### config.mk
export PLATFORM = asap7
export DESIGN_NAME = arb_frame_tx
export DESIGN_NICKNAME = d
export VERILOG_FILES = /design/src/rtl/arb_frame_tx.sv
export SDC_FILE = /design/constraint.sdc
export NUM_CORES = 1
export LEC_CHECK = 0
export BUFFER_PORTS_ARGS = -buffer_cell BUFx2_ASAP7_75t_R
export CAP_MARGIN = 40
export CORE_UTILIZATION = 50
export CORNER = TC
export DETAILED_ROUTE_END_ITERATION = 8
export GPL_ROUTABILITY_DRIVEN = 1
export PLACE_DENSITY = 0.73
export SLEW_MARGIN = 30
export SYNTH_ARGS = -nofsm -noshare
export SYNTH_HDL_FRONTEND = slang
export SYNTH_SLANG_ARGS = --single-unit
### constraint.sdc
# times in ps, capacitances in fF
create_clock -name clk -period 290 [get_ports clk]
set_input_delay 14.5 -clock clk [delete_from_list [all_inputs] [get_ports clk]]
set_output_delay 14.5 -clock clk [all_outputs]
set_load 1 [all_outputs]
### src/rtl/arb_frame_tx.sv
// -----------------------------------------------------------------------------
// arb_frame_tx
//
// Serial frame transmitter that sits behind a two-requester arbiter. When a
// grant arrives, the granted master's payload is latched and sent on a single
// shared UART-style line: one start bit (0), eight data bits LSB first, and
// one stop bit (1). Each bit lasts BAUD_DIV clock cycles. At the end of the
// frame a one-cycle done strobe goes back to the owning master so it can drop
// its request. This releases the arbiter for the other side.
//
// Grant/done handshake: a grant seen in IDLE is accepted at that edge and
// owned until the frame ends. The owner then gets exactly one done pulse. The
// block waits in RELEASE until the owner's grant is sampled low, so a grant
// that is held on never retransmits the same payload. Grants from the other
// master are ignored until IDLE.
//
// Parameters:
//   BAUD_DIV     clock cycles per serial bit (2..65535)
//
// Ports:
//   clk          system clock, rising edge
//   rst          synchronous active-high reset
//   gnt1, gnt2   arbiter grants (gnt1 wins if both are high)
//   data1, data2 payloads, sampled only at frame acceptance
//   tx           serial line, idles high
//   busy         high from acceptance until the return to IDLE
//   owner        one-hot frame owner (01 = master 1, 10 = master 2)
//   done1, done2 one-cycle completion strobes
//   dbg_state_o  current FSM state, for checkers
// -----------------------------------------------------------------------------
module arb_frame_tx #(
  parameter int unsigned BAUD_DIV = 4
) (
  input  logic       clk,
  input  logic       rst,
  input  logic       gnt1,
  input  logic       gnt2,
  input  logic [7:0] data1,
  input  logic [7:0] data2,
  output logic       tx,
  output logic       busy,
  output logic [1:0] owner,
  output logic       done1,
  output logic       done2,
  output logic [2:0] dbg_state_o
);

  if (BAUD_DIV < 2 || BAUD_DIV > 65535) begin : g_bad_baud_div
    $error("arb_frame_tx: BAUD_DIV must be in 2..65535");
  end

  localparam logic [15:0] BAUD_LAST = 16'(BAUD_DIV - 1);

  typedef enum logic [2:0] {
    S_IDLE    = 3'd0,
    S_START   = 3'd1,
    S_DATA    = 3'd2,
    S_STOP    = 3'd3,
    S_RELEASE = 3'd4
  } state_e;

  state_e      state_q,   state_d;
  logic [7:0]  shift_q,   shift_d;
  logic [2:0]  bit_cnt_q, bit_cnt_d;
  logic [15:0] baud_q,    baud_d;
  logic        tx_q,      tx_d;
  logic        busy_q,    busy_d;
  logic [1:0]  owner_q,   owner_d;
  logic        done1_q,   done1_d;
  logic        done2_q,   done2_d;

  logic baud_end;
  logic owner_gnt;

  // The last cycle of the current bit period.
  assign baud_end  = (baud_q == BAUD_LAST);
  // The current owner's grant is still asserted.
  assign owner_gnt = (owner_q[0] & gnt1) | (owner_q[1] & gnt2);

  // ---------------------------------------------------------------------------
  // State and output registers
  // ---------------------------------------------------------------------------
  always_ff @(posedge clk) begin
    if (rst) begin
      state_q   <= S_IDLE;
      shift_q   <= 8'h00;
      bit_cnt_q <= 3'd0;
      baud_q    <= 16'd0;
      tx_q      <= 1'b1;
      busy_q    <= 1'b0;
      owner_q   <= 2'b00;
      done1_q   <= 1'b0;
      done2_q   <= 1'b0;
    end else begin
      state_q   <= state_d;
      shift_q   <= shift_d;
      bit_cnt_q <= bit_cnt_d;
      baud_q    <= baud_d;
      tx_q      <= tx_d;
      busy_q    <= busy_d;
      owner_q   <= owner_d;
      done1_q   <= done1_d;
      done2_q   <= done2_d;
    end
  end

  // ---------------------------------------------------------------------------
  // Next-state and next-output logic
  // ---------------------------------------------------------------------------
  always_comb begin
    state_d   = state_q;
    shift_d   = shift_q;
    bit_cnt_d = bit_cnt_q;
    baud_d    = baud_q;
    tx_d      = tx_q;
    busy_d    = busy_q;
    owner_d   = owner_q;
    // Done strobes last one cycle. They are only raised at the end of STOP.
    done1_d   = 1'b0;
    done2_d   = 1'b0;

    case (state_q)
      S_IDLE: begin
        tx_d      = 1'b1;
        busy_d    = 1'b0;
        owner_d   = 2'b00;
        baud_d    = 16'd0;
        bit_cnt_d = 3'd0;
        // Master 1 has priority in case both grants are high at once.
        if (gnt1) begin
          shift_d = data1;
          owner_d = 2'b01;
        end else if (gnt2) begin
          shift_d = data2;
          owner_d = 2'b10;
        end
        // The start bit begins at the same edge that accepts the frame.
        if (gnt1 || gnt2) begin
          state_d = S_START;
          tx_d    = 1'b0;
          busy_d  = 1'b1;
        end
      end

      S_START: begin
        if (baud_end) begin
          baud_d    = 16'd0;
          bit_cnt_d = 3'd0;
          tx_d      = shift_q[0];
          state_d   = S_DATA;
        end else begin
          baud_d = baud_q + 16'd1;
        end
      end

      S_DATA: begin
        if (baud_end) begin
          baud_d = 16'd0;
          if (bit_cnt_q == 3'd7) begin
            tx_d    = 1'b1;
            state_d = S_STOP;
          end else begin
            // shift_q[0] is the bit on the line now. The next bit is shift_q[1].
            shift_d   = {1'b0, shift_q[7:1]};
            tx_d      = shift_q[1];
            bit_cnt_d = bit_cnt_q + 3'd1;
          end
        end else begin
          baud_d = baud_q + 16'd1;
        end
      end

      S_STOP: begin
        if (baud_end) begin
          baud_d  = 16'd0;
          done1_d = owner_q[0];
          done2_d = owner_q[1];
          state_d = S_RELEASE;
        end else begin
          baud_d = baud_q + 16'd1;
        end
      end

      S_RELEASE: begin
        // Hold here until the owner lets go. Otherwise a grant that stays
        // high would resend the same payload.
        if (!owner_gnt) begin
          state_d = S_IDLE;
          busy_d  = 1'b0;
          owner_d = 2'b00;
        end
      end

      default: begin
        state_d = S_IDLE;
        tx_d    = 1'b1;
        busy_d  = 1'b0;
        owner_d = 2'b00;
        baud_d  = 16'd0;
      end
    endcase
  end

  assign tx          = tx_q;
  assign busy        = busy_q;
  assign owner       = owner_q;
  assign done1       = done1_q;
  assign done2       = done2_q;
  assign dbg_state_o = state_q;

endmodule

### asap7_excerpts/config.mk
# From asap7/config.mk (excerpt)
# A value set with ?= is a default, which the design's own settings replace.
export DONT_USE_CELLS          = *x1p*_ASAP7* *xp*_ASAP7*
export DONT_USE_CELLS          += SDF* ICG*
export IO_PLACER_H             ?= M4
export IO_PLACER_V             ?= M5
export PLACE_DENSITY ?= 0.60
export MIN_ROUTING_LAYER       ?= M2
export MIN_CLK_ROUTING_LAYER   ?= M4
export MAX_ROUTING_LAYER       ?= M7
### asap7_excerpts/tech.lef
# From asap7/lef/asap7_tech_1x_201209.lef (excerpt)
LAYER M1
  TYPE ROUTING ;
  DIRECTION VERTICAL ;
  PITCH 0.036 ;
  WIDTH 0.018 ;
END M1
LAYER M2
  TYPE ROUTING ;
  DIRECTION HORIZONTAL ;
  WIDTH 0.018 ;
  PITCH 0.045 0.036 ;
END M2
LAYER M3
  TYPE ROUTING ;
  DIRECTION VERTICAL ;
  PITCH 0.036 ;
  WIDTH 0.018 ;
END M3
LAYER M4
  TYPE ROUTING ;
  DIRECTION HORIZONTAL ;
  PITCH 0.048 ;
  WIDTH 0.024 ;
END M4
LAYER M5
  TYPE ROUTING ;
  DIRECTION VERTICAL ;
  PITCH 0.048 ;
  WIDTH 0.024 ;
END M5
LAYER M6
  TYPE ROUTING ;
  DIRECTION HORIZONTAL ;
  PITCH 0.064 ;
  WIDTH 0.032 ;
END M6
LAYER M7
  TYPE ROUTING ;
  DIRECTION VERTICAL ;
  PITCH 0.064 ;
  WIDTH 0.032 ;
  TYPE ROUTING ;
  DIRECTION VERTICAL ;
END M7
# From asap7/lef/asap7sc7p5t_28_R_1x_220121a.lef (excerpt)
SITE asap7sc7p5t
  CLASS CORE ;
  SIZE 0.054 BY 0.270 ;
END asap7sc7p5t
### asap7_excerpts/setRC.tcl
# From asap7/setRC.tcl (excerpt)
# kohm/um and fF/um, for estimates until the routed wires are extracted.
set_layer_rc -layer M2 -resistance 4.62311E-02 -capacitance 1.84542E-01
set_layer_rc -layer M3 -resistance 3.63251E-02 -capacitance 1.53955E-01
set_layer_rc -layer M4 -resistance 2.03083E-02 -capacitance 1.89434E-01
set_layer_rc -layer M5 -resistance 1.93005E-02 -capacitance 1.71593E-01
set_layer_rc -layer M6 -resistance 1.18619E-02 -capacitance 1.76146E-01
set_layer_rc -layer M7 -resistance 1.25311E-02 -capacitance 1.47030E-01
set_wire_rc -signal -resistance 3.23151E-02 -capacitance 1.73323E-01
set_wire_rc -clock -resistance 5.13971E-02 -capacitance 1.44549E-01
### asap7_excerpts/cells.lib
/* Parts of the Liberty data used for synthesis and timing (excerpt, values as in the source).
   Cells: for some kinds of gate, the type with the most total area after synthesis of run 1. It
   also covers part of the worst setup path after synthesis of run 1. Delay tables are given for
   some arcs of that path, cut to the rows and columns near its slews and loads. Where several
   tables fit an arc's edges, the slowest sets its delay; tables that set no delay on this path are
   left out. All files have the units and conditions of the first. Other cells, attributes and
   tables are omitted. */
/* asap7/lib/NLDM/asap7sc7p5t_AO_RVT_TT_nldm_211120.lib.gz */
library (asap7sc7p5t_AO_RVT_TT_nldm_211120) {
  delay_model : table_lookup;
  capacitive_load_unit (1,ff);
  leakage_power_unit : "1pW";
  time_unit : "1ps";
  voltage_unit : "1V";
  nom_temperature : 25;
  nom_voltage : 0.7;
  operating_conditions (PVT_0P7V_25C) {
    process : 1;
    temperature : 25;
    voltage : 0.7;
  }
  cell (AO21x1_ASAP7_75t_R) {
    area : 0.08748;
    leakage_power () {
      value : 121.333;
    }
    pin (Y) {
      direction : output;
      function : "(A1 * A2) + (B)";
    }
    pin (A1) {
      direction : input;
      capacitance : 0.556025;
      rise_capacitance : 0.556025;
      fall_capacitance : 0.547479;
    }
    pin (A2) {
      direction : input;
      capacitance : 0.57002;
      rise_capacitance : 0.57002;
      fall_capacitance : 0.56961;
    }
    pin (B) {
      direction : input;
      capacitance : 0.570737;
      rise_capacitance : 0.56451;
      fall_capacitance : 0.570737;
    }
  }
}
/* asap7/lib/NLDM/asap7sc7p5t_INVBUF_RVT_TT_nldm_220122.lib.gz */
library (asap7sc7p5t_INVBUF_RVT_TT_nldm_211120) {
  cell (INVx1_ASAP7_75t_R) {
    area : 0.04374;
    leakage_power () {
      value : 51.1588;
    }
    pin (Y) {
      direction : output;
      function : "!A";
    }
    pin (A) {
      direction : input;
      capacitance : 0.619928;
      rise_capacitance : 0.619928;
      fall_capacitance : 0.619647;
    }
  }
}
/* asap7/lib/NLDM/asap7sc7p5t_OA_RVT_TT_nldm_211120.lib.gz */
library (asap7sc7p5t_OA_RVT_TT_nldm_211120) {
  lu_table_template (delay_template_7x7_x1) {
    variable_1 : input_net_transition;
    variable_2 : total_output_net_capacitance;
  }
  cell (OA21x2_ASAP7_75t_R) {
    area : 0.10206;
    leakage_power () {
      value : 177.822;
    }
    pin (Y) {
      direction : output;
      function : "(A1 * B) + (A2 * B)";
    }
    pin (A1) {
      direction : input;
      capacitance : 0.554684;
      rise_capacitance : 0.547145;
      fall_capacitance : 0.554684;
    }
    pin (A2) {
      direction : input;
      capacitance : 0.584891;
      rise_capacitance : 0.583924;
      fall_capacitance : 0.584891;
    }
    pin (B) {
      direction : input;
      capacitance : 0.572654;
      rise_capacitance : 0.572654;
      fall_capacitance : 0.565111;
    }
  }
  cell (OAI21x1_ASAP7_75t_R) {
    area : 0.11664;
    pin (Y) {
      direction : output;
      function : "(!A1 * !A2) + (!B)";
      timing () {
        related_pin : "B";
        timing_sense : negative_unate;
        timing_type : combinational;
        when : "(!A1 * A2)";
        cell_rise (delay_template_7x7_x1) {
          index_1 ("5, 10, 20");
          index_2 ("0.72, 1.44, 2.88");
          values ( \
            "5.88369, 7.38164, 10.3578", \
            "7.60253, 9.22537, 12.1412", \
            "10.0604, 12.2765, 15.8883" \
          );
        }
      }
    }
    pin (A1) {
      direction : input;
      capacitance : 1.1124;
      rise_capacitance : 1.1124;
      fall_capacitance : 1.09705;
    }
    pin (A2) {
      direction : input;
      capacitance : 0.952497;
      rise_capacitance : 0.952497;
      fall_capacitance : 0.952422;
    }
    pin (B) {
      direction : input;
      capacitance : 1.25069;
      rise_capacitance : 1.24855;
      fall_capacitance : 1.25069;
    }
  }
}
/* asap7/lib/NLDM/asap7sc7p5t_SEQ_RVT_TT_nldm_220123.lib */
library (asap7sc7p5t_SEQ_RVT_TT_nldm_220123) {
  lu_table_template (delay_template_7x7) {
    variable_1 : input_net_transition;
    variable_2 : total_output_net_capacitance;
  }
  cell (DFFHQNx1_ASAP7_75t_R) {
    area : 0.2916;
    leakage_power () {
      value : 229.737;
    }
    pin (QN) {
      direction : output;
      function : "IQN";
      timing () {
        related_pin : "CLK";
        timing_sense : non_unate;
        timing_type : rising_edge;
        cell_fall (delay_template_7x7) {
          index_1 ("5, 10");
          index_2 ("2.88, 5.76");
          values ( \
            "58.9449, 71.3712", \
            "60.6831, 73.1098" \
          );
        }
      }
    }
    pin (CLK) {
      direction : input;
      capacitance : 0.474736;
      rise_capacitance : 0.474467;
      fall_capacitance : 0.474736;
    }
    pin (D) {
      direction : input;
      capacitance : 0.558822;
      rise_capacitance : 0.558822;
      fall_capacitance : 0.555706;
    }
    ff (IQN,IQNN) {
      clocked_on : "CLK";
      next_state : "!D";
    }
  }
}
/* asap7/lib/NLDM/asap7sc7p5t_SIMPLE_RVT_TT_nldm_211120.lib.gz */
library (asap7sc7p5t_SIMPLE_RVT_TT_nldm_211120) {
  lu_table_template (delay_template_7x7_x1) {
    variable_1 : input_net_transition;
    variable_2 : total_output_net_capacitance;
  }
  cell (AND4x1_ASAP7_75t_R) {
    area : 0.10206;
    leakage_power () {
      value : 92.1278;
    }
    pin (Y) {
      direction : output;
      function : "(A * B * C * D)";
    }
    pin (A) {
      direction : input;
      capacitance : 0.59462;
      rise_capacitance : 0.593463;
      fall_capacitance : 0.59462;
    }
    pin (B) {
      direction : input;
      capacitance : 0.552521;
      rise_capacitance : 0.552521;
      fall_capacitance : 0.541169;
    }
    pin (C) {
      direction : input;
      capacitance : 0.549304;
      rise_capacitance : 0.549304;
      fall_capacitance : 0.53609;
    }
    pin (D) {
      direction : input;
      capacitance : 0.567779;
      rise_capacitance : 0.567779;
      fall_capacitance : 0.554802;
    }
  }
  cell (OR4x1_ASAP7_75t_R) {
    area : 0.10206;
    pin (Y) {
      direction : output;
      function : "(A) + (B) + (C) + (D)";
      timing () {
        related_pin : "C";
        timing_sense : positive_unate;
        timing_type : combinational;
        cell_fall (delay_template_7x7_x1) {
          index_1 ("20, 40");
          index_2 ("1.44, 2.88");
          values ( \
            "43.1296, 49.7185", \
            "46.9748, 53.553" \
          );
        }
      }
      timing () {
        related_pin : "D";
        timing_sense : positive_unate;
        timing_type : combinational;
        cell_fall (delay_template_7x7_x1) {
          index_1 ("10, 20, 40");
          index_2 ("0.72, 1.44, 2.88");
          values ( \
            "37.6846, 41.7428, 48.3407", \
            "39.549, 43.6281, 50.2253", \
            "42.9612, 47.0284, 53.5922" \
          );
        }
      }
    }
    pin (A) {
      direction : input;
      capacitance : 0.596175;
      rise_capacitance : 0.596175;
      fall_capacitance : 0.592498;
    }
    pin (B) {
      direction : input;
      capacitance : 0.551855;
      rise_capacitance : 0.541074;
      fall_capacitance : 0.551855;
    }
    pin (C) {
      direction : input;
      capacitance : 0.547777;
      rise_capacitance : 0.537029;
      fall_capacitance : 0.547777;
    }
    pin (D) {
      direction : input;
      capacitance : 0.567232;
      rise_capacitance : 0.554792;
      fall_capacitance : 0.567232;
    }
  }
  cell (OR5x1_ASAP7_75t_R) {
    area : 0.11664;
    pin (Y) {
      direction : output;
      function : "(A) + (B) + (C) + (D) + (E)";
      timing () {
        related_pin : "D";
        timing_sense : positive_unate;
        timing_type : combinational;
        cell_fall (delay_template_7x7_x1) {
          index_1 ("40, 80");
          index_2 ("1.44, 2.88");
          values ( \
            "55.9351, 63.1926", \
            "61.5112, 68.937" \
          );
        }
      }
      timing () {
        related_pin : "E";
        timing_sense : positive_unate;
        timing_type : combinational;
        cell_fall (delay_template_7x7_x1) {
          index_1 ("20, 40");
          index_2 ("1.44, 2.88");
          values ( \
            "52.9409, 60.2208", \
            "56.1852, 63.4548" \
          );
        }
      }
    }
    pin (A) {
      direction : input;
      capacitance : 0.516661;
      rise_capacitance : 0.516661;
      fall_capacitance : 0.515297;
    }
    pin (B) {
      direction : input;
      capacitance : 0.469667;
      rise_capacitance : 0.458156;
      fall_capacitance : 0.469667;
    }
    pin (C) {
      direction : input;
      capacitance : 0.468006;
      rise_capacitance : 0.456165;
      fall_capacitance : 0.468006;
    }
    pin (D) {
      direction : input;
      capacitance : 0.468636;
      rise_capacitance : 0.457041;
      fall_capacitance : 0.468636;
    }
    pin (E) {
      direction : input;
      capacitance : 0.505944;
      rise_capacitance : 0.493509;
      fall_capacitance : 0.505944;
    }
  }
}
[The excerpt's cells in the synthesized netlist of run 1]
Cells by type
  DFFHQNx1: count 36, total area 10.498 µm²
  AO21x1: count 24, total area 2.100 µm²
  AND4x1: count 18, total area 1.837 µm²
  OA21x2: count 18, total area 1.837 µm²
  INVx1: count 36, total area 1.575 µm²
  OR4x1: count 9, total area 0.919 µm²
  OAI21x1: count 7, total area 0.816 µm²
  OR5x1: count 3, total area 0.350 µm²
  other types (18): count 124, total area 12.160 µm²
  all cells: count 275, total area 32.091 µm²

[Cell delays on the worst setup path before layout of run 1]
Ideal clock, no wire load.
Launch
  kind: flip-flop to flip-flop
  clock arrival at the launching flip-flop: 0.0 ps
Arc by arc
  DFFHQNx1: timing arc CLK to QN, transitions rise to fall, slew at the input 0.0 ps, load capacitance 3.81 fF, arc delay 61.2 ps, arrival at the output 61.2 ps
  OR5x1: timing arc D to Y, transitions fall to fall, slew at the input 40.8 ps, load capacitance 2.86 fF, arc delay 63.2 ps, arrival at the output 124.4 ps
  OR4x1: timing arc C to Y, transitions fall to fall, slew at the input 31.5 ps, load capacitance 2.78 fF, arc delay 51.5 ps, arrival at the output 175.9 ps
  OR5x1: timing arc E to Y, transitions fall to fall, slew at the input 28.5 ps, load capacitance 1.68 fF, arc delay 55.5 ps, arrival at the output 231.4 ps
  OR4x1: timing arc D to Y, transitions fall to fall, slew at the input 23.5 ps, load capacitance 1.25 fF, arc delay 43.2 ps, arrival at the output 274.6 ps
  OAI21x1: timing arc B to Y, transitions fall to rise, slew at the input 17.9 ps, load capacitance 0.56 fF, arc delay 9.1 ps, arrival at the output 283.7 ps
At the end point
  arrival time: 283.7 ps
  required time: 268.4 ps
  slack: -15.2 ps

==> results of run 1 <==
-- power by group --
group | switching, uW | internal (uW)
Combinational | 142 | 120
Clock | 51.0 | 52.6
Sequential | 14.0 | 192
-- cell usage after synthesis --
library cell   n
OA33x2         1
OR4x1          9
NAND2x1       12
NOR2x1        18
OA21x2        18
AND3x1         7
OR2x2         13
OAI21x1        7
AOI21x1        8
AOI22x1        1
AOI221x1       3
INVx1         36
DFFHQNx1      36
AND4x1        18
AND2x2        12
AO221x1        1
OA211x2        8
AOI211x1       2
NAND3x1        2
AND5x1         2
OR3x1         15
AO22x1         3
OR5x1          3
AO21x1        24
AO32x1         1
BUFx2         15
-- final cells by class --
class | instances | area (um2)
Fill cell | 369 | 23.4
Sequential cell | 36 | 10.5
Clock buffer | 8 | 0.889
Multi-Input combinational cell | 188 | 18.9
Timing Repair Buffer | 63 | 5.15
Inverter | 36 | 1.57
Tap cell | 58 | 1.69
-- repair_timing --
item | in CTS | in global routing
hold buffers | 1 | 0
endpoints found under the hold margin | 1 | 0
setup endpoints to repair | 0 | 1
resized for setup | 0 | 0
-- kinds of logic after synthesis --
| family | Yosys count | synth area share (%) |
|---|---|---|
| and+or+nand+nor | 111 | 32.4 |
| AOI/OAI and AO/OA | 77 | 26.6 |
| buffers and inverters | 51 | 8.31 |
| DFF | 36 | 32.7 |
-- state kept, by name, indices dropped and copies added, names as in the netlist, 2 cells and up --
register and count:
baud_q 16, shift_q 8, dbg_state_o 3, owner 2, bit_cnt_q 3
-- stage by stage --
step / hold WS [ps] / instance area (um2) / TNS (ps) / total power (uW)
floorplan: 38.1 / 32.1 / -0.962 / 419
global placement: 60.1 / 37.8 / 0 / 472
detailed placement: 60.9 / 37.8 / 0 / 473
CTS: 7.69 / 38.7 / 0 / 571
global route: 8.86 / 38.7 / -0.506 / 589
finish: 7.87 / 38.7 / 0 / 571
-- layer usage --
layer	vias up	wire, um	GRT usage [%]
M7	-	0	0
M6	0	0	0
M5	0	16	2.17
M4	27	62	2.04
M3	125	302	15.9
M2	1413	273	20.5
M1	1080	-	-
-- worst max-delay path by stage --
| stage | start | endpoint |
|---|---|---|
| floorplan | baud_q[0] | baud_q[15] |
| global placement | baud_q[4] | baud_q[15] |
| detailed placement | baud_q[4] | baud_q[15] |
| CTS | baud_q[4] | baud_q[15] |
| global route | baud_q[3] | baud_q[13] |
| finish | baud_q[3] | baud_q[15] |
-- worst register-to-register path, stage delays in order, from the launching register on --
cell      delay, ps
DFFHQNx1         59
OR5x1            63
OR4x1            49
OR5x1            48
OR4x1            40
OAI21x1          10
==> impl_metrics.json, run 1 <==
{
  "synth_area_um2": 32.1,
  "wl_um": 654,
  "rows": 29,
  "leakage_uw": 0.0372,
  "stdcell_count": 389,
  "vias": 2645,
  "power_density_mw_per_mm2": 14700,
  "diodes": 0,
  "synth_top_area_share_pct": 32.7,
  "grt_pass1_vias": 2449,
  "port_buffers": 28,
  "postRouteAntennaNets": 0,
  "worstMarginPinSlew_ps": 158,
  "setup_ws_ps": 7.81,
  "worstSetupStartpointType": "register",
  "yosys-top-cells-area": "DFFHQNx1 33%, AO21x1 6.5%, AND4x1 5.7%",
  "reg2reg_setup_slack_ps": 8,
  "layout.cells.most_common_list": "36 x INVx1, 36 x DFFHQNx1, 34 x BUFx2",
  "r2r-end": "baud_q[15]",
  "core_area_um2": 62.2,
  "reg2reg_depth": 5,
  "yosysSeqAreaShare_pct": 32.7,
  "clk_root_buffer_cell": "BUFx2",
  "peakVddDrop_mv": 3.79,
  "final_net_count": 350,
  "place_hpwl_um": 501,
  "cp_slowest_cell": "OR5x1",
  "drt_iter0_drc": 37,
  "slew_violations": 0,
  "drive_above_1_share_pct": 37.2,
  "grt_pass1_wl_um": 1080,
  "worstPathArrival_ps": 322,
  "post-route-min-period_ps": 282,
  "ctsHtreeMaxLevel": 2,
  "fin_util_pct": 62.3,
  "path_cells": "OR5x1, OR4x1, OR5x1, OR4x1, OAI21x1",
  "hold_start": "rst",
  "crit_path_max_fanout": 5,
  "clk_latency_ps": 54,
  "drc_errors": 0,
  "worstReg2RegStart": "baud_q[3]",
  "syn_area_per_cell_um2": 0.117,
  "die_h_um": 10.0,
  "end_kind": "register",
  "timing.final.crit_share_pct": 97.3,
  "outcome": "finished, final reports clean",
  "synth-seq-cells": 36,
  "cts_setup_buffers": 0,
  "numCtsBuffers": 5,
  "overflow": 0,
  "pre_cts_slack_ps": 12.3,
  "path_buf_inv": 0,
  "relSlewSlack_pct": 50.6,
  "routabilityCongestion": 0.555,
  "critical-path-top-delay-family": "simple AND/OR/NAND/NOR gates",
  "initial_utilization_pct": 51.6,
  "area.growth.synth_to_final_pct": 20.7,
  "hold_end": "baud_q[8]",
  "netlist_instances": 275,
  "clk_path_buf_depth": 2,
  "vias_per_cell": 6.80,
  "clock_sink_count": 36,
  "max_stage_delay_ps": 63,
  "path_depth": 5,
  "setup_violations": 0,
  "maxCapViolCount": 0,
  "wl_per_cell_um": 1.68,
  "synth_nets": 295,
  "crit_type": "register to register",
  "ios": 29,
  "grt_max_degree": 24,
  "rsz0062_at_grt": "true",
  "synth_area_leader_cell": "DFFHQNx1",
  "hp-class": "input port to register",
  "fmax_mhz": 3540,
  "grt.total_usage_pct": 8.38,
  "fin_worst_skew_ps": 5.65,
  "cts_tree": "done",
  "drt_pass1_iterations": 4,
  "dp_cells": 380,
  "path_clk_slew_ps": 36,
  "required_ps": 330,
  "die_area_um2": 100,
  "min_path_cells": 3,
  "synth_warnings": 1,
  "finalHoldViolCount": 0,
  "die_w_um": 10.0,
  "synth.distinct_cells": 26
}
No activity file was read; power rests on OpenSTA's default activity.
==> run 2: changes to the inputs <==
--- a/config.mk
+++ b/config.mk
@@ -7,11 +7,13 @@
 export LEC_CHECK = 0
 export BUFFER_PORTS_ARGS = -buffer_cell BUFx2_ASAP7_75t_R
 export CAP_MARGIN = 40
-export CORE_UTILIZATION = 50
+export CELL_PAD_IN_SITES_DETAIL_PLACEMENT = 1
+export CELL_PAD_IN_SITES_GLOBAL_PLACEMENT = 1
+export CORE_UTILIZATION = 41
 export CORNER = TC
 export DETAILED_ROUTE_END_ITERATION = 8
 export GPL_ROUTABILITY_DRIVEN = 1
-export PLACE_DENSITY = 0.73
+export PLACE_DENSITY = 0.81
 export SLEW_MARGIN = 30
 export SYNTH_ARGS = -nofsm -noshare
 export SYNTH_HDL_FRONTEND = slang
==> run 2 against run 1 <==
Sequential cell count unchanged; register-to-register slack worse by 3 ps; worst hold slack better by 2.3 ps; critical path depth unchanged; clock skew up 1.1 ps; maximum frequency down 0.92%; final cell count up 2.3%; critical endpoint is now baud_q[10]; core utilization down 11 points; die area up 17%; wire length up 15%.
==> impl_metrics.json, run 2 (synthesis results as in run 1) <==
{
  "timing.final.crit_share_pct": 98.2,
  "final_net_count": 353,
  "wl_per_cell_um": 1.88,
  "crit_type": "register to register",
  "vias_per_cell": 6.93,
  "grt_max_degree": 21,
  "crit_path_max_fanout": 4,
  "relSlewSlack_pct": 60.0,
  "nFillCells": 561,
  "leakage_uw": 0.0375,
  "dp_cells": 381,
  "postRouteAntennaNets": 0,
  "numCtsBuffers": 5,
  "ios": 29,
  "drc_errors": 0,
  "fmax_mhz": 3510,
  "drive_above_1_share_pct": 38.3,
  "initial_utilization_pct": 42.2,
  "worstReg2RegStart": "baud_q[1]",
  "top_register": "baud_q",
  "worstSetupStartpointType": "register",
  "maxCapViolCount": 0,
  "vias": 2759,
  "finalHoldViolCount": 0,
  "slew_violations": 0,
  "grt.total_usage_pct": 7.87,
  "clock_sink_count": 36,
  "drt_iter0_drc": 66,
  "outcome": "finished, final reports clean",
  "grt_pass1_wl_um": 1240,
  "end_kind": "register",
  "fin_worst_skew_ps": 6.71,
  "core_area_um2": 76.0,
  "clk_path_buf_depth": 2,
  "die_h_um": 10.8,
  "die_w_um": 10.8,
  "die_area_um2": 118,
  "stdcell_count": 398,
  "path_clk_slew_ps": 37,
  "ctsHtreeMaxLevel": 2,
  "area.growth.synth_to_final_pct": 22.1,
  "mostFrequentLayoutCell": "BUFx2",
  "routabilityCongestion": 0.553,
  "clk_latency_ps": 55,
  "peakVddDrop_mv": 3.38,
  "required_ps": 330,
  "crit_path_start": "baud_q[1]",
  "post-route-min-period_ps": 285,
  "overflow": 0,
  "port_buffers": 28,
  "fin_util_pct": 51.5,
  "rows": 32,
  "diodes": 0,
  "place_hpwl_um": 566,
  "hold_start": "gnt1",
  "worstMarginPinSlew_ps": 128,
  "cts_tree": "done",
  "layout.cells.most_common_list": "37 x BUFx2, 36 x INVx1, 35 x DFFHQNx1",
  "worstPathArrival_ps": 325,
  "largest_reg_flops": 16,
  "power_density_mw_per_mm2": 14800,
  "drt_pass1_iterations": 4,
  "wl_um": 750,
  "setup_violations": 0,
  "reg.largest.list": "baud_q (16), shift_q (8)",
  "clk_root_buffer_cell": "BUFx2",
  "hp-class": "input port to register",
  "grt_pass1_vias": 2617
}
-- run 2: cell types whose count changed in the layout (fill, tap and decap cells not counted) --
cell,delta
DFFHQNx2,+1
NAND2x1,-1
DFFHQNx1,-1
NAND2x2,+1
BUFx2,+3
-- run 2: layer usage --
layer	share of wire [%]	track usage [%]	wire length (um)
M6	0	0	0
M4	7.6	2.11	57
M5	2.8	2.50	21
M3	49	15.7	365
M2	41	17.9	306
M7	0	0	0
-- run 2: critical path: stages, from the launching register on --
cell and delay, ps:
DFFHQNx1 67, OR5x1 57, OR3x1 38, OR4x1 51, OR4x1 45, OAI21x1 10
-- run 2: area by class of cell --
class	count	area, um2	area share [%]
multi-input cells	188	19.0	48.4
flip-flops and latches	36	10.5	26.8
repair buffers	66	5.37	13.7
well taps	64	1.87	4.76
inverters	36	1.57	4.02
clock buffers	8	0.889	2.27
-- run 2: power breakdown --
group	leakage, uW	total (uW)	switching, uW	internal (uW)
registers	0.00803	207	15.1	192
logic	0.0284	269	146	124
clock network	0.00109	103	50.5	52.5
total	0.0375	579	211	368
-- run 2: final timing paths --
check / endpoint / slack [ps] / cells after the start
setup / recovery: baud_q[10] / 5 / 5
hold / removal: owner[0] / 10 / 4
setup reg to reg: baud_q[10] / 5 / 5
hold reg to reg: baud_q[15] / 60 / 1
-- run 2: what timing repair did --
action	in CTS	in global routing
endpoints found under the setup margin	0	8
setup buffers	0	5
endpoints found under the hold margin	8	0
resized for setup	0	2
hold buffers	4	0
-- run 2: metrics by stage --
stage / setup slack [ps] / hold slack [ps] / setup TNS (ps) / total power [uW] / cell area [um2]
2_1_floorplan: -0.722 / 38.1 / -0.962 / 419 / 32.1
3_3_place_gp: 7.73 / 49.7 / 0 / 471 / 37.5
3_5_place_dp: 4.96 / 49.7 / 0 / 475 / 37.5
4_1_cts: 1.73 / 11.6 / 0 / 574 / 38.7
5_1_grt: -0.312 / 8.95 / -0.312 / 600 / 39.2
6_report: 5.20 / 10.1 / 0 / 579 / 39.2
==> run 3: changes to the inputs <==
--- a/config.mk
+++ b/config.mk
@@ -9,11 +9,11 @@
 export CAP_MARGIN = 40
 export CELL_PAD_IN_SITES_DETAIL_PLACEMENT = 1
 export CELL_PAD_IN_SITES_GLOBAL_PLACEMENT = 1
-export CORE_UTILIZATION = 41
+export CORE_UTILIZATION = 49
 export CORNER = TC
 export DETAILED_ROUTE_END_ITERATION = 8
 export GPL_ROUTABILITY_DRIVEN = 1
-export PLACE_DENSITY = 0.81
+export PLACE_DENSITY = 0.91
 export SLEW_MARGIN = 30
 export SYNTH_ARGS = -nofsm -noshare
 export SYNTH_HDL_FRONTEND = slang
==> constraint.sdc (replaced) <==
# times in ps, capacitances in fF
create_clock -name clk -period 370 [get_ports clk]
set_input_delay 18.5 -clock clk [delete_from_list [all_inputs] [get_ports clk]]
set_output_delay 18.5 -clock clk [all_outputs]
set_load 1 [all_outputs]
==> run 3 against run 2 <==
Register-to-register slack better by 45 ps; largest power group unchanged; global-route usage grew 1.1 points; combinational power fell by 30%; die area decreased by 13%; via count decreased by 4.6%; worst hold slack gained 0.76 ps; critical path depth did not move; sequential cell count did not move; power decreased by 28%; setup slack better by 45 ps; highest routed layer unchanged.
==> impl_metrics.json, run 3 (synthesis results as in run 1) <==
{
  "slew_violations": 0,
  "wl_per_cell_um": 2.03,
  "top_register": "baud_q",
  "leakage_uw": 0.0313,
  "ctsHtreeMaxLevel": 2,
  "vias_per_cell": 7.29,
  "port_buffers": 28,
  "rsz0062_at_grt": "false",
  "drt_pass1_iterations": 2,
  "design_area_um2": 36.0,
  "drive_above_1_share_pct": 31.4,
  "swShare_pct": 38.6,
  "die_w_um": 10.1,
  "fin_worst_skew_ps": 5.52,
  "grt_pass1_vias": 2474,
  "worstSetupStartpointType": "register",
  "power_density_mw_per_mm2": 11700,
  "p_clk_share_pct": 15.5,
  "crit_type": "register to register",
  "tns_ps": 0,
  "p_comb_share_pct": 45.0,
  "cts_setup_buffers": 0,
  "clock_sink_count": 36,
  "required_ps": 413,
  "pre_cts_slack_ps": 54.8,
  "path_cells": "OR5x1, OR4x1, OR5x1, OR4x1, OAI21x1",
  "ios": 29,
  "rows": 29,
  "peakVddDrop_mv": 2.85,
  "vias": 2633,
  "setup_violations": 0,
  "cp_slowest_cell": "DFFHQNx1",
  "post-route-min-period_ps": 319,
  "crit_path_max_fanout": 6,
  "path_clk_slew_ps": 37,
  "wl_um": 733,
  "drc_errors": 0,
  "path_buf_inv": 0,
  "critical-path-top-delay-family": "simple AND/OR/NAND/NOR gates",
  "die_h_um": 10.1,
  "routabilityCongestion": 0.512,
  "clk_latency_ps": 54,
  "grt_pass1_wl_um": 1150,
  "cts_tree": "done",
  "hp-class": "input port to register",
  "postRouteAntennaNets": 0,
  "final_net_count": 322,
  "stdcell_count": 361,
  "outcome": "finished, final reports clean",
  "power.internal_uw": 257,
  "grt.total_usage_pct": 8.92,
  "die_area_um2": 102,
  "clk_path_buf_depth": 2,
  "fin_total_pwr_uw": 420,
  "numCtsBuffers": 5,
  "area.growth.synth_to_final_pct": 12.2,
  "initial_utilization_pct": 50.9,
  "reg.largest.list": "baud_q (16), shift_q (8)",
  "end_kind": "register",
  "fmax_mhz": 3130,
  "switchingPower_uw": 162,
  "timing.final.crit_share_pct": 86.3,
  "maxCapViolCount": 0,
  "postPlaceCellArea_um2": 35.3,
  "setup_ws_ps": 50.6,
  "largest_reg_flops": 16,
  "drt_iter0_drc": 90,
  "layout.cells.most_common_list": "36 x INVx1, 36 x DFFHQNx1, 34 x BUFx2",
  "dp_cells": 352,
  "place_hpwl_um": 526,
  "worstPathArrival_ps": 363,
  "max_stage_delay_ps": 75,
  "finalHoldViolCount": 0,
  "diodes": 0,
  "relSlewSlack_pct": 54.4,
  "overflow": 0,
  "worstMarginPinSlew_ps": 146,
  "clk_root_buffer_cell": "BUFx2",
  "pwr-share-seq_pct": 39.5,
  "grt_max_degree": 23,
  "core_area_um2": 63.0
}
run 3: worst min-delay path, cell delays in order:
cell     delay [ps]
BUFx2            15
BUFx3            33
AOI21x1          15
run 3: path summary, 6_finish.rpt:
path / start / to / slack, ps / cells past startpoint
hold reg to reg: baud_q[15] / baud_q[15] / 59 / 1
setup reg to reg: baud_q[3] / baud_q[15] / 51 / 5
setup / recovery: baud_q[3] / baud_q[15] / 51 / 5
hold / removal: rst / baud_q[8] / 11 / 3
run 3: metrics by stage:
step | util, % | hold slack [ps]
floorplan | - | 42.1
global placement | 56.0 | 58.9
detailed placement | 56.0 | 59.1
CTS | 57.0 | 2.34
global route | 57.1 | 9.55
finish | 57.1 | 10.9
run 3: timing repair:
action                     in CTS  in global routing
hold endpoints to repair        0                  1
hold buffers                    0                  1
setup endpoints to repair       0                  0
resized for setup               0                  0
run 3: power by group through the flow:
| stage | Clock (uW) | Sequential (uW) | Combinational [uW] |
|---|---|---|---|
| final | 65.1 | 166 | 189 |
| after global routing | 68.6 | 167 | 197 |
| after CTS | 65.5 | 166 | 188 |
| after detailed placement | 0 | 171 | 186 |
| after global placement | 0 | 171 | 184 |
| after floorplan | 0 | 166 | 162 |
run 3: cell type report:
| class | instances | area (um2) |
|---|---|---|
| repair buffers | 35 | 2.64 |
| multi-input cells | 188 | 18.9 |
| fillers | 515 | 27.0 |
| clock inverters | 1 | 0.0729 |
| flip-flops and latches | 36 | 10.5 |
| clock buffers | 7 | 0.598 |
| inverters | 36 | 1.57 |
| well taps | 58 | 1.69 |
run 3: layer usage:
| layer | global-route usage [%] | wire (um) |
|---|---|---|
| M7 | 0 | 0 |
| M6 | 0 | 0 |
| M5 | 2.24 | 19 |
| M4 | 2.80 | 74 |
| M3 | 17.9 | 359 |
| M2 | 20.4 | 279 |
